### src/rtl/fetch_unit.sv
// Program counter sequencer for the instruction ROM.
// It runs from StartAddr, follows jumps and branches, and halts on DONE.
module fetch_unit #(
  parameter int PC_W = 10
) (
  input  logic            Clk,
  input  logic            Reset,
  input  logic            Start,
  input  logic [PC_W-1:0] StartAddr,
  input  logic            jump_en,
  input  logic            branch_taken,
  input  logic [PC_W-1:0] Target,
  input  logic            done,
  output logic [PC_W-1:0] ProgCtr,
  output logic            Ack,
  output logic            Running,
  output logic [15:0]     InstrCount
);

  typedef enum logic [1:0] {
    IDLE,
    RUN,
    HALT
  } state_t;

  state_t          state;
  state_t          state_n;
  logic [PC_W-1:0] pc_n;
  logic [15:0]     cnt_n;

  assign Running = (state == RUN);

  always_comb begin
    state_n = state;
    pc_n    = ProgCtr;
    cnt_n   = InstrCount;
    if (Start) begin
      state_n = IDLE;
      pc_n    = StartAddr;
      cnt_n   = '0;
    end else begin
      unique case (state)
        IDLE: begin
          state_n = RUN;
          cnt_n   = '0;
        end
        RUN: begin
          if (InstrCount != 16'hFFFF)
            cnt_n = InstrCount + 16'd1;
          // done outranks a redirect on the same instruction
          priority case (1'b1)
            done:                   state_n = HALT;
            (jump_en|branch_taken): pc_n    = Target;
            default:                pc_n    = ProgCtr + 1'b1;
          endcase
        end
        HALT: state_n = HALT;
        default: state_n = IDLE;
      endcase
    end
  end

  always_ff @(posedge Clk or negedge Reset) begin
    if (!Reset) begin
      state      <= IDLE;
      ProgCtr    <= '0;
      InstrCount <= '0;
      Ack        <= 1'b0;
    end else begin
      state      <= state_n;
      ProgCtr    <= pc_n;
      InstrCount <= cnt_n;
      Ack        <= (state_n == HALT);
    end
  end

endmodule

### config.mk
export PLATFORM = asap7
export DESIGN_NAME = fetch_unit
export DESIGN_NICKNAME = d
export VERILOG_FILES = /design/src/rtl/fetch_unit.sv
export SDC_FILE = /design/constraint.sdc
export NUM_CORES = 1
export LEC_CHECK = 0
export CAP_MARGIN = 30
export CORE_MARGIN = 1
export CORE_UTILIZATION = 45
export CORNER = TC
export CTS_CLUSTER_SIZE = 40
export DETAILED_ROUTE_END_ITERATION = 10
export DONT_BUFFER_PORTS = 1
export GPL_ROUTABILITY_DRIVEN = 1
export PLACE_DENSITY = 0.69
export SETUP_SLACK_MARGIN = 40.0
export SLEW_MARGIN = 20
export SYNTH_ARGS = -nofsm -noshare
export SYNTH_HDL_FRONTEND = slang
export SYNTH_SLANG_ARGS = --single-unit
### constraint.sdc
# times in ps, capacitances in fF
create_clock -name Clk -period 319 [get_ports Clk]
set_input_delay 95.7 -clock Clk [delete_from_list [all_inputs] [get_ports Clk]]
set_output_delay 95.7 -clock Clk [all_outputs]
set_load 0.5 [all_outputs]
; ---- Yosys cells after proc, flatten, opt, wreduce, memory -nomap -nowiden
; Cells that the tools add are included.
[word_totals]
out_inout_bits = 28
reg_bits = 29
[op_classes]
n_mux = 10
add_sub_neg = 2
n_eq_ne = 6
n_bitwise = 1
reduce_logical = 5
[ops]
columns = operator, n
row1 = 10-bit 2-to-1 mux, 4
row2 = 16-bit 2-to-1 mux, 2
row3 = 16-bit one-hot mux with 2 select lines, 1
row4 = 16-bit by 1-bit adder with 16-bit output (second input constant), 1
row5 = 16-bit != test (second input constant), 1
row6 = 10-bit by 1-bit adder with 10-bit output (second input constant), 1
row7 = 2-bit one-hot mux with 3 select lines, 1
row8 = 2-bit equality test (second input constant), 2
row9 = 2-bit 2-to-1 mux, 2
row10 = 2-bit AND reduction, 2
row11 = 3-bit by 2-bit != test with 1-bit output (second input constant), 1
row12 = 3-bit nonzero test, 1
row13 = 2-bit by 1-bit equality test with 1-bit output (second input constant), 1
row14 = 2-bit zero test, 1
row15 = 2-bit != test (second input constant), 1
row16 = 2-bit nonzero test, 1
row17 = 1-bit OR, 1

; ---- Logic depth before layout (Yosys ltp)
; Gate-level depths: netlist of the first run.
[depth]
word_depth = 5
mapped_depth = 7
mapped_depth_nobuf = 5

; ---- Worst setup path before layout of the first run
; No wires, ideal clock.
[synth_path]
path_kind = register -> register
from = reg InstrCount[13]
to = reg InstrCount[11]
required_time_ps = 294.8
synth_period_minus_slack_ps = 293.4
setup_slack_ps = 25.6
setup_time_ps = 24.2
path_stages_with_launch = 7
t_arrival_ps = 269.2
path_buffers = 1
cell_sequence = DFFASRHQNx1 -> OR4x1 -> OR5x1 -> OAI21x1 -> BUFx6f -> NOR2x1 -> AOI21x1
[synth_between]
elab_chain_len = 3
[synth_lines]
columns = item, line
row1 = "start, declared", 17  ; output logic [15:0] InstrCount
row2 = "start signal, assigned", 72  ; InstrCount <= cnt_n;
row3 = 16-bit != test, 48  ; if (InstrCount != 16'hFFFF)
row4 = 3-bit by 2-bit != test with 1-bit output (no line), n/a
row5 = 2-bit AND reduction (no line), n/a
; Every way passes these cells.
; A chain may end at the register's enable or synchronous reset.

; ---- Worst setup path after layout of the first run
[layout_path]
from = reg ProgCtr[3]
to = reg ProgCtr[9]
[layout_between]
elab_chain_len = 5
[layout_lines]
columns = item, line
row1 = "start, declared", 14  ; output logic [PC_W-1:0] ProgCtr,
row2 = "start signal, assigned", 71  ; ProgCtr <= pc_n;
row3 = 10-bit by 1-bit adder with 10-bit output, 54  ; default: pc_n = ProgCtr + 1'b1;
row4 = 10-bit 2-to-1 mux (2 in a row), 51  ; priority case (1'b1)
row5 = 10-bit 2-to-1 mux, 42  ; unique case (state)
row6 = 10-bit 2-to-1 mux, 37  ; if (Start) begin
; Every way passes these cells. The select of a mux whose other input is x is not followed.

==> flow_summary.ini, run 1 <==
[power_and_ir_drop]
powerDensity_nw_per_um2 = 5708
power.leakage_nw = 22.54
ir_drop_mv = 1.780

[timing]
final.setup.tns_ps = 0
period_minus_slack_ps = 273.4
max_slew_margin_pct = 70.02
finClkSkew_ps = 4.996
max_freq_ghz = 3.657
fin_crit_sh_pct = 85.71
finalHoldViolations = 0
finalSetupViolCount = 0
drv_slew = 0
worst-slew-pin-transition_ps = 95.93
rsz0062_at_grt = true

[final_layout]
drive_gt1_share_pct = 31.97
synthToLayoutAreaGrowth_pct = 16.54
nets = 271
diodes = 0
utilization_pct = 55.37
finalNonFillerCells = 298

[yosys]
synth.area.top_cells = DFFASRHQNx1 41%, INVx1 5.8%, OAI21x1 5.3%
yosys.area.top_type = DFFASRHQNx1
async_flop_share_pct = 100.0
synthTopCellsByCount = 35 x INVx1, 28 x DFFASRHQNx1, 15 x AO21x1
yosysTopAreaCellShare_pct = 40.53
synth_seq_area_share_pct = 40.53
syn_area_per_cell_sq_um = 0.1316
yosys_warnings = 1
synthMostInstantiatedCell = INVx1
synth-seq-cells = 28
syn_inst = 199
synth.distinct_cells = 31
synth.cell_area_sq_um = 26.19
synth-main-ff-cell = DFFASRHQNx1

[run]
maxCapViolations = 0

[clock_network]
clk_latency_ps = 52
clk_pin_slew_ps = 46
htreeDepth = 1
cts_buffer_depth = 2
cts_tree = done
clock_sinks = 28
ctsHoldBuffers = 0
cts_buffers = 3
cts_root_buf = BUFx2

[grt]
grt_usage_pct = 7.032
grt_pass1_wl_um = 813
grt_pass1_vias = 1850
globalRouteOverflowTotal = 0
grt_max_degree = 29

[worst_setup_path]
cp-startpoint = ProgCtr[3]
reg2reg_from = ProgCtr[3]
end_kind = register
cp_cell_sequence = OR4x2 -> OR5x1 -> OR5x1 -> AND4x1 -> OA21x2
worstPathRequired_ps = 372
cp-start-kind = register
cp_slowest_cell = DFFASRHQNx1
crit_path_max_incr_delay_ps = 70
cp.arrival_ps = 326
crit_top_cell = OR5x1
critPathMaxFanout = 5
critPathKind = register to register

[floorplanning]
start_util_pct = 47.51
die_area_sq_um = 92.70
die_x_um = 9.628
io_pins = 54
die_h_um = 9.628
rows = 27
core_sq_um = 55.11

[route]
ant_nets = 0
vias = 1977
route.detailed.drc = 0
totalWireLength_um = 525
drt_iter0_drc = 39
wl_per_cell_um = 1.762
first_pass_iters = 3
via_per_inst = 6.634

[status]
status = finished clean

[placement]
hpwl_um = 397.5
numPortBuffers = 0
gp_congestion = 0.5402
placed_cells = 281

[min_path]
min_path_type = input pin to asynchronous set/reset pin
## sequential cells by signal (all words and copies together), names as in the netlist
name        count
state           1
InstrCount     16
Ack             1
ProgCtr        10
## critical path: cells and delay by family, from the launching register on
kind / cells / cell delay (ps)
AOI/OAI and AO/OA: 1 / 23
DFF: 1 / 70
and+or+nand+nor: 4 / 181
## metal layers
metal,part of all wire (%),wire length [um],up-vias,GRT usage (%)
M2,36,187,1079,14.44
M5,7.6,40,0,3.548
M4,10,54,34,2.809
M6,0,0,0,0
M7,0,0,-,0
M1,-,-,748,-
M3,46,243,116,13.79
## worst paths after layout
kind,endpoint,slack (ps),depth (start not counted)
worst min-delay path,InstrCount[1],11,0
max in group asynchronous,Ack,290,0
worst min register to register,InstrCount[5],59,1
worst max register to register,ProgCtr[9],46,5
min in group Clk,ProgCtr[1],37,1
worst max-delay path,ProgCtr[9],46,5
## report_power, final
| part | switching (mW) | total [mW] | internal (mW) |
|---|---|---|---|
| logic | 0.0229 | 0.0451 | 0.0222 |
| clock network | 0.0304 | 0.0507 | 0.0203 |
| registers | 0.00456 | 0.0783 | 0.0737 |
## area by class of cell
| type | count | area [sq um] |
|---|---|---|
| Multi-Input combinational cell | 128 | 13.34 |
| Clock buffer | 4 | 0.3937 |
| Sequential cell | 28 | 10.61 |
| Timing Repair Buffer | 21 | 1.837 |
| Tie cell | 28 | 1.225 |
| Fill cell | 319 | 24.60 |
| Inverter | 35 | 1.531 |
| Tap cell | 54 | 1.575 |
## through the flow
stage	setup WS (ps)	hold slack (ps)	cell area [sq um]	power, mW
global route	36.97	5.122	30.52	0.1807
CTS	40.59	9.261	30.06	0.1741
detailed placement	32.66	62.24	28.97	0.1221
global placement	37.20	61.00	28.97	0.1218
finish	45.58	11.26	30.52	0.1742
floorplan	25.89	58.49	27.37	0.1181
## logic make-up after synthesis
logic type | share of synthesized area (%)
XOR/XNOR | 2.450
AO/OA/AOI/OAI | 24.61
other | 0.1670
AND/OR/NAND/NOR | 23.83
buffers and inverters | 8.408
flip-flops | 40.53
## what timing repair did
action,4_1_cts,5_1_grt
setup buffers,8,5
endpoints found under the setup margin,15,12
pin swaps,0,2
resized for setup,0,1
## cells in the final DEF (no fill, tap or decap)
cell / count
AOI221x1: 1
BUFx2: 3
OR3x1: 13
AOI21x1: 4
AND4x1: 3
AND2x2: 13
OR5x1: 3
AND5x1: 1
AO21x1: 15
AND3x1: 9
NOR3x1: 1
AOI22x1: 1
OR2x4: 1
BUFx8: 1
OR4x2: 3
XNOR2x2: 4
BUFx3: 21
INVx1: 35
AND3x2: 2
AO222x2: 3
NAND3x1: 1
DFFASRHQNx1: 28
OR4x1: 2
OAI21x1: 12
OA211x2: 8
AO22x1: 1
NOR2x1: 4
OR2x2: 6
OA21x2: 13
TIEHIx1: 28
NAND2x1: 4
(Power assumes the default switching activity.)
==> run 2: changes to the inputs <==
Settings changed: ABC_AREA set to 1, PLACE_DENSITY 0.69 to not set.
Clock period 319 ps to 270 ps, I/O delays scaled along.
==> run 2 against run 1 <==
Against the previous run: synthesized cell count rose by 19%; sequential power grew 24%; core utilization rose by 7.6 points.
==> flow_summary.ini, run 2 <==
[status]
status = finished clean

[yosys]
syn_inst = 236
async_flop_share_pct = 100.0
synth_comb_area_leader = simple AND/OR/NAND/NOR gates
synth-compound-area-share_pct = 24.37
yosys_warnings = 1
synth.area.top_cells = DFFASRHQNx1 35%, OAI21x1 10%, NAND2x1 8.3%
yosysTopAreaCellShare_pct = 34.85
syn_area_per_cell_sq_um = 0.1291
synth_fa_ha_area_share_pct = 0
yosys.area_share.xor_xnor_pct = 4.213
synthTopCellsByCount = 29 x NAND2x1, 28 x DFFASRHQNx1, 28 x INVx1
synth-main-ff-cell = DFFASRHQNx1
yosys.area_share.simple_pct = 27.96
synth-seq-cells = 28
synth.cell_area_sq_um = 30.46
synth.distinct_cells = 30
synthMostInstantiatedCell = NAND2x1
synth_seq_area_share_pct = 34.85
yosys.area.top_type = DFFASRHQNx1

[placement]
numPortBuffers = 0
pre_cts_ws_ps = 12.58
gp_congestion = 0.5387
hpwl_um = 464.1

[clock_network]
cts_buffers = 3
clk_pin_slew_ps = 49
cts_buffer_depth = 2
clk_latency_ps = 53
cts_root_buf = BUFx2
cts_tree = done
htreeDepth = 1
clock_sinks = 28

[timing]
period_minus_slack_ps = 251.3
fin_crit_sh_pct = 93.08
finalHoldViolations = 0
worst-slew-pin-transition_ps = 127.1
hold_ws_ps = 12.72
finClkSkew_ps = 5.443
rsz0062_at_grt = true
final.setup.tns_ps = 0
max_slew_margin_pct = 60.29
drv_slew = 0
max_freq_ghz = 3.979
finalSetupViolCount = 0
setup_ws_ps = 18.68

[grt]
grt_pass1_vias = 2307
grt_max_degree = 29
globalRouteOverflowTotal = 0
grt_usage_pct = 8.300
grt_pass1_wl_um = 1087

[final_layout]
regMostFlops = InstrCount
reg_top3 = InstrCount: 16 flops, ProgCtr: 10 flops
fill_cells = 375
diodes = 0
synthToLayoutAreaGrowth_pct = 36.62
utilization_pct = 63.00
drive_gt1_share_pct = 46.32
final_cell_mix = 53 x BUFx3, 28 x DFFASRHQNx1, 28 x TIEHIx1
nets = 353
layout_commonest_cell = BUFx3
largest_register_ffs = 16

[run]
maxCapViolations = 0

[worst_setup_path]
critPathKind = register to primary output
cp-start-kind = register
critPathMaxFanout = 4
crit_path_max_incr_delay_ps = 76
cp_cell_sequence = INVx2 -> NOR2x2
worstPathRequired_ps = 189
cp_slowest_cell = DFFASRHQNx1
end_kind = primary output
cp.arrival_ps = 170

[route]
drt_iter0_drc = 28
wl_m3_um = 333
route.detailed.drc = 0
wl_per_cell_um = 1.751
dr_wl_m4_um = 67
first_pass_iters = 2
ant_nets = 0
via_per_inst = 6.031
totalWireLength_um = 676
wl_m2_um = 240
vias = 2328

[power_and_ir_drop]
power_switching_mw = 0.09477
power.leakage_nw = 36.72
swShare_pct = 38.72
seq_power_share_pct = 39.7
pwr-share-clk_pct = 25.5
powerDensity_nw_per_um2 = 5881
power_frac_comb_pct = 34.9
internal-power_mw = 0.1499
finalPower_mw = 0.2447
ir_drop_mv = 1.989

[floorplanning]
die_h_um = 10.23
start_util_pct = 46.12
rows = 30
core_sq_um = 66.05
die_area_sq_um = 104.6
die_x_um = 10.23
io_pins = 54

[min_path]
min_path_type = input pin to register
## run 2: changes by cell type in the layout (fill, tap and decap cells not counted), sizes merged, moves of 5 or more
cell	previous run	this run
OR2	7	1
OA211	8	2
NOR2	4	31
BUF	25	70
OA21	13	1
OAI22	0	8
OAI21	12	27
NAND2	4	31
OR4	5	0
XOR2	0	7
OR3	13	3
## run 2: per-stage QoR
stage / cell area, sq um / cells
6_report: 41.61 / 386
5_1_grt: 41.61 / 386
4_1_cts: 39.51 / 374
3_5_place_dp: 33.69 / 326
3_3_place_gp: 33.69 / 326
2_1_floorplan: 31.78 / 263
## run 2: final timing paths
check | start | to | slack [ps] | cells after the start
hold / removal | Start | state[0] | 13 | 1
hold reg to reg | InstrCount[9] | InstrCount[9] | 64 | 1
setup reg to reg | InstrCount[14] | InstrCount[10] | 24 | 7
max in group asynchronous | Reset | ProgCtr[0] | 200 | 1
min in group asynchronous | Reset | InstrCount[7] | 42 | 1
setup / recovery | Ack | Running | 19 | 2
## run 2: area by class of cell
class | count | area [sq um] | share of cell area [%]
clock buffer | 4 | 0.3937 | 0.9460
inverter | 37 | 2.114 | 5.081
multi-input combinational | 162 | 19.00 | 45.66
sequential | 28 | 10.61 | 25.51
tap | 60 | 1.750 | 4.205
tie | 28 | 1.225 | 2.943
timing repair buffer | 66 | 6.459 | 15.52
timing repair inverter | 1 | 0.05832 | 0.1402
## run 2: worst max-delay path, delay by kind of cell (launching register included)
family	cells	cell delay (ps)
AND/OR/NAND/NOR	1	18
buffers and inverters	1	23
flip-flops	1	76
## run 2: power groups by stage
stage          Combinational [mW]  Sequential, mW  Clock [mW]
2_1_floorplan              0.0556           0.100           0
3_3_place_gp               0.0612           0.101           0
3_5_place_dp               0.0615           0.101           0
4_1_cts                    0.0804          0.0966      0.0638
5_1_grt                    0.0901          0.0976      0.0668
6_report                   0.0854          0.0970      0.0623
## run 2: routing by layer
| layer | track usage [%] | share of wire, % |
|---|---|---|
| M7 | 0 | 0 |
| M6 | 0 | 0 |
| M2 | 17.11 | 36 |
| M3 | 17.53 | 49 |
| M4 | 3.005 | 9.9 |
| M5 | 2.627 | 5.0 |
## run 2: logic make-up (layout without fill, tap and decap cells)
group | after synthesis | count (layout)
compound gates | 65 | 65
xor+xnor | 8 | 8
buf+inv | 45 | 108
flops | 28 | 28
other cells | 1 | 28
simple gates | 89 | 89
## run 2: what timing repair did
item,CTS,global route
gates resized for setup,35,22
setup buffers,41,12
hold buffers,1,0
gates cloned,2,0
endpoints found under the setup margin,51,52
hold endpoints to repair,28,0
pin swaps,20,29
==> run 3: changes to the inputs <==
Settings changed: CORE_UTILIZATION 45 to 50, PLACE_DENSITY set to 0.68.
==> run 3 against run 2 <==
Against the previous run: flip-flop and latch count did not move; sequential power barely moved; worst hold slack improved by 4.9 ps; clock skew fell by 0.79 ps; die area fell by 8.1%; routed wire length fell by 4.6%; via count fell by 1.4%; sequential share of layout area rose by 1.8 points; critical endpoint is now InstrCount[0]; core utilization rose by 3.2 points; first-iteration DRC count rose by 46%; final cell count fell by 4.4%; worst setup slack improved by 2.1 ps.
==> flow_summary.ini, run 3 (same netlist as run 2, synthesis figures left out) <==
[clock_network]
cts_buffer_depth = 2
clock_sinks = 28
clk_latency_ps = 52
clk_pin_slew_ps = 47
htreeDepth = 1
cts_root_buf = BUFx2
cts_buffers = 3
cts_tree = done

[floorplanning]
die_area_sq_um = 96.12
start_util_pct = 51.81
die_h_um = 9.804
io_pins = 54
rows = 28
die_x_um = 9.804
core_sq_um = 58.79

[worst_setup_path]
end_kind = primary output
critPathKind = register to primary output
cp_top_family = flip-flops
crit_path_max_incr_delay_ps = 79
cp.arrival_ps = 168
worstPathRequired_ps = 189
cp_cell_sequence = BUFx3 -> INVx2
critical_path_buf_inv_count = 2
cp-start-kind = register
r2r_slack_ps = 22
cp_slowest_cell = DFFASRHQNx1
critPathMaxFanout = 2

[grt]
grt_pass1_wl_um = 1026
grt_usage_pct = 8.300
globalRouteOverflowTotal = 0
grt_max_degree = 29
grt_pass1_vias = 2163

[timing]
max_slew_margin_pct = 60.99
max_freq_ghz = 4.012
rsz0062_at_grt = true
fin_crit_sh_pct = 92.32
period_minus_slack_ps = 249.3
finClkSkew_ps = 4.650
finalSetupViolCount = 0
drv_slew = 0
final.setup.tns_ps = 0
finalHoldViolations = 0
worst-slew-pin-transition_ps = 124.8

[final_layout]
diodes = 0
layout_commonest_cell = BUFx3
reg_top3 = InstrCount: 16 flops, ProgCtr: 10 flops
final_cell_mix = 47 x BUFx3, 28 x DFFASRHQNx1, 28 x TIEHIx1
largest_register_ffs = 16
regMostFlops = InstrCount
utilization_pct = 66.22
nets = 341
synthToLayoutAreaGrowth_pct = 27.81
drive_gt1_share_pct = 38.34
fill_cells = 328

[placement]
numPortBuffers = 0
hpwl_um = 466.4
gp_congestion = 0.5608

[route]
totalWireLength_um = 645
wl_per_cell_um = 1.748
top_layer_used = M5
first_pass_iters = 3
wl_m2_um = 239
ant_nets = 0
via_per_inst = 6.220
wl_m3_um = 291
route.detailed.drc = 0
vias = 2295
drt_iter0_drc = 41
dr_wl_m4_um = 78

[power_and_ir_drop]
ir_drop_mv = 2.785
power.leakage_nw = 31.74
powerDensity_nw_per_um2 = 5885

[status]
status = finished clean

[min_path]
min_path_type = input pin to register

[run]
maxCapViolations = 0
[run 3: cell count changes in the layout (fill, tap and decap cells not counted), moves of 3 or more]
cell / change
BUFx6f: -6
INVx2: -3
NOR2x1: +5
NOR2x2: -5
NAND2x2: -7
BUFx3: -6
INVx1: +4
NAND2x1: +7
[run 3: path summary, 6_finish.rpt]
path,cells past startpoint,endpoint,from
hold / removal,1,state[0],Start
min in group asynchronous,1,InstrCount[12],Reset
hold reg to reg,1,InstrCount[5],InstrCount[5]
max in group asynchronous,1,InstrCount[6],Reset
setup / recovery,2,InstrCount[0],InstrCount[0]
setup reg to reg,8,InstrCount[10],InstrCount[5]
[run 3: cell type report]
class | count | area, sq um | area share (%)
clock buffers | 3 | 0.2187 | 0.5618
tie cells | 28 | 1.225 | 3.146
repair buffers | 54 | 5.059 | 13.00
multi-input cells | 162 | 18.09 | 46.48
flip-flops and latches | 28 | 10.61 | 27.27
inverters | 37 | 2.027 | 5.206
repair inverters | 1 | 0.05832 | 0.1498
well taps | 56 | 1.633 | 4.195
[run 3: repair_timing]
action | 4_1_cts | 5_1_grt
cloned | 1 | 0
setup buffers | 26 | 14
gates resized for setup | 21 | 11
pin swaps | 14 | 17
hold buffers | 1 | 0
endpoints found under the setup margin | 48 | 48
endpoints found under the hold margin | 28 | 0
[run 3: per-layer routing]
| metal | vias up | global-route usage, % |
|---|---|---|
| M7 | - | 0 |
| M6 | 0 | 0 |
| M5 | 0 | 3.144 |
| M4 | 37 | 3.100 |
| M3 | 149 | 15.42 |
| M2 | 1227 | 19.06 |
| M1 | 882 | - |
[run 3: metrics by stage]
step	setup WS [ps]	std cells	hold slack [ps]	total power, mW	instance area (sq um)
6_report	20.74	369	17.58	0.2291	38.93
5_1_grt	13.05	369	15.08	0.2376	38.93
3_5_place_dp	14.70	324	59.96	0.1624	33.75
4_1_cts	18.62	355	15.07	0.2216	37.12
2_1_floorplan	10.66	263	57.74	0.1560	31.78
3_3_place_gp	19.32	324	58.90	0.1619	33.75
[run 3: power breakdown]
| part | leakage [nW] | internal [mW] | total, mW | switching, mW |
|---|---|---|---|---|
| Clock | 0.205 | 0.0117 | 0.0485 | 0.0367 |
| Sequential | 4.35 | 0.0892 | 0.0971 | 0.00787 |
| Combinational | 27.2 | 0.0363 | 0.0835 | 0.0472 |
| Total | 31.7 | 0.137 | 0.229 | 0.0918 |
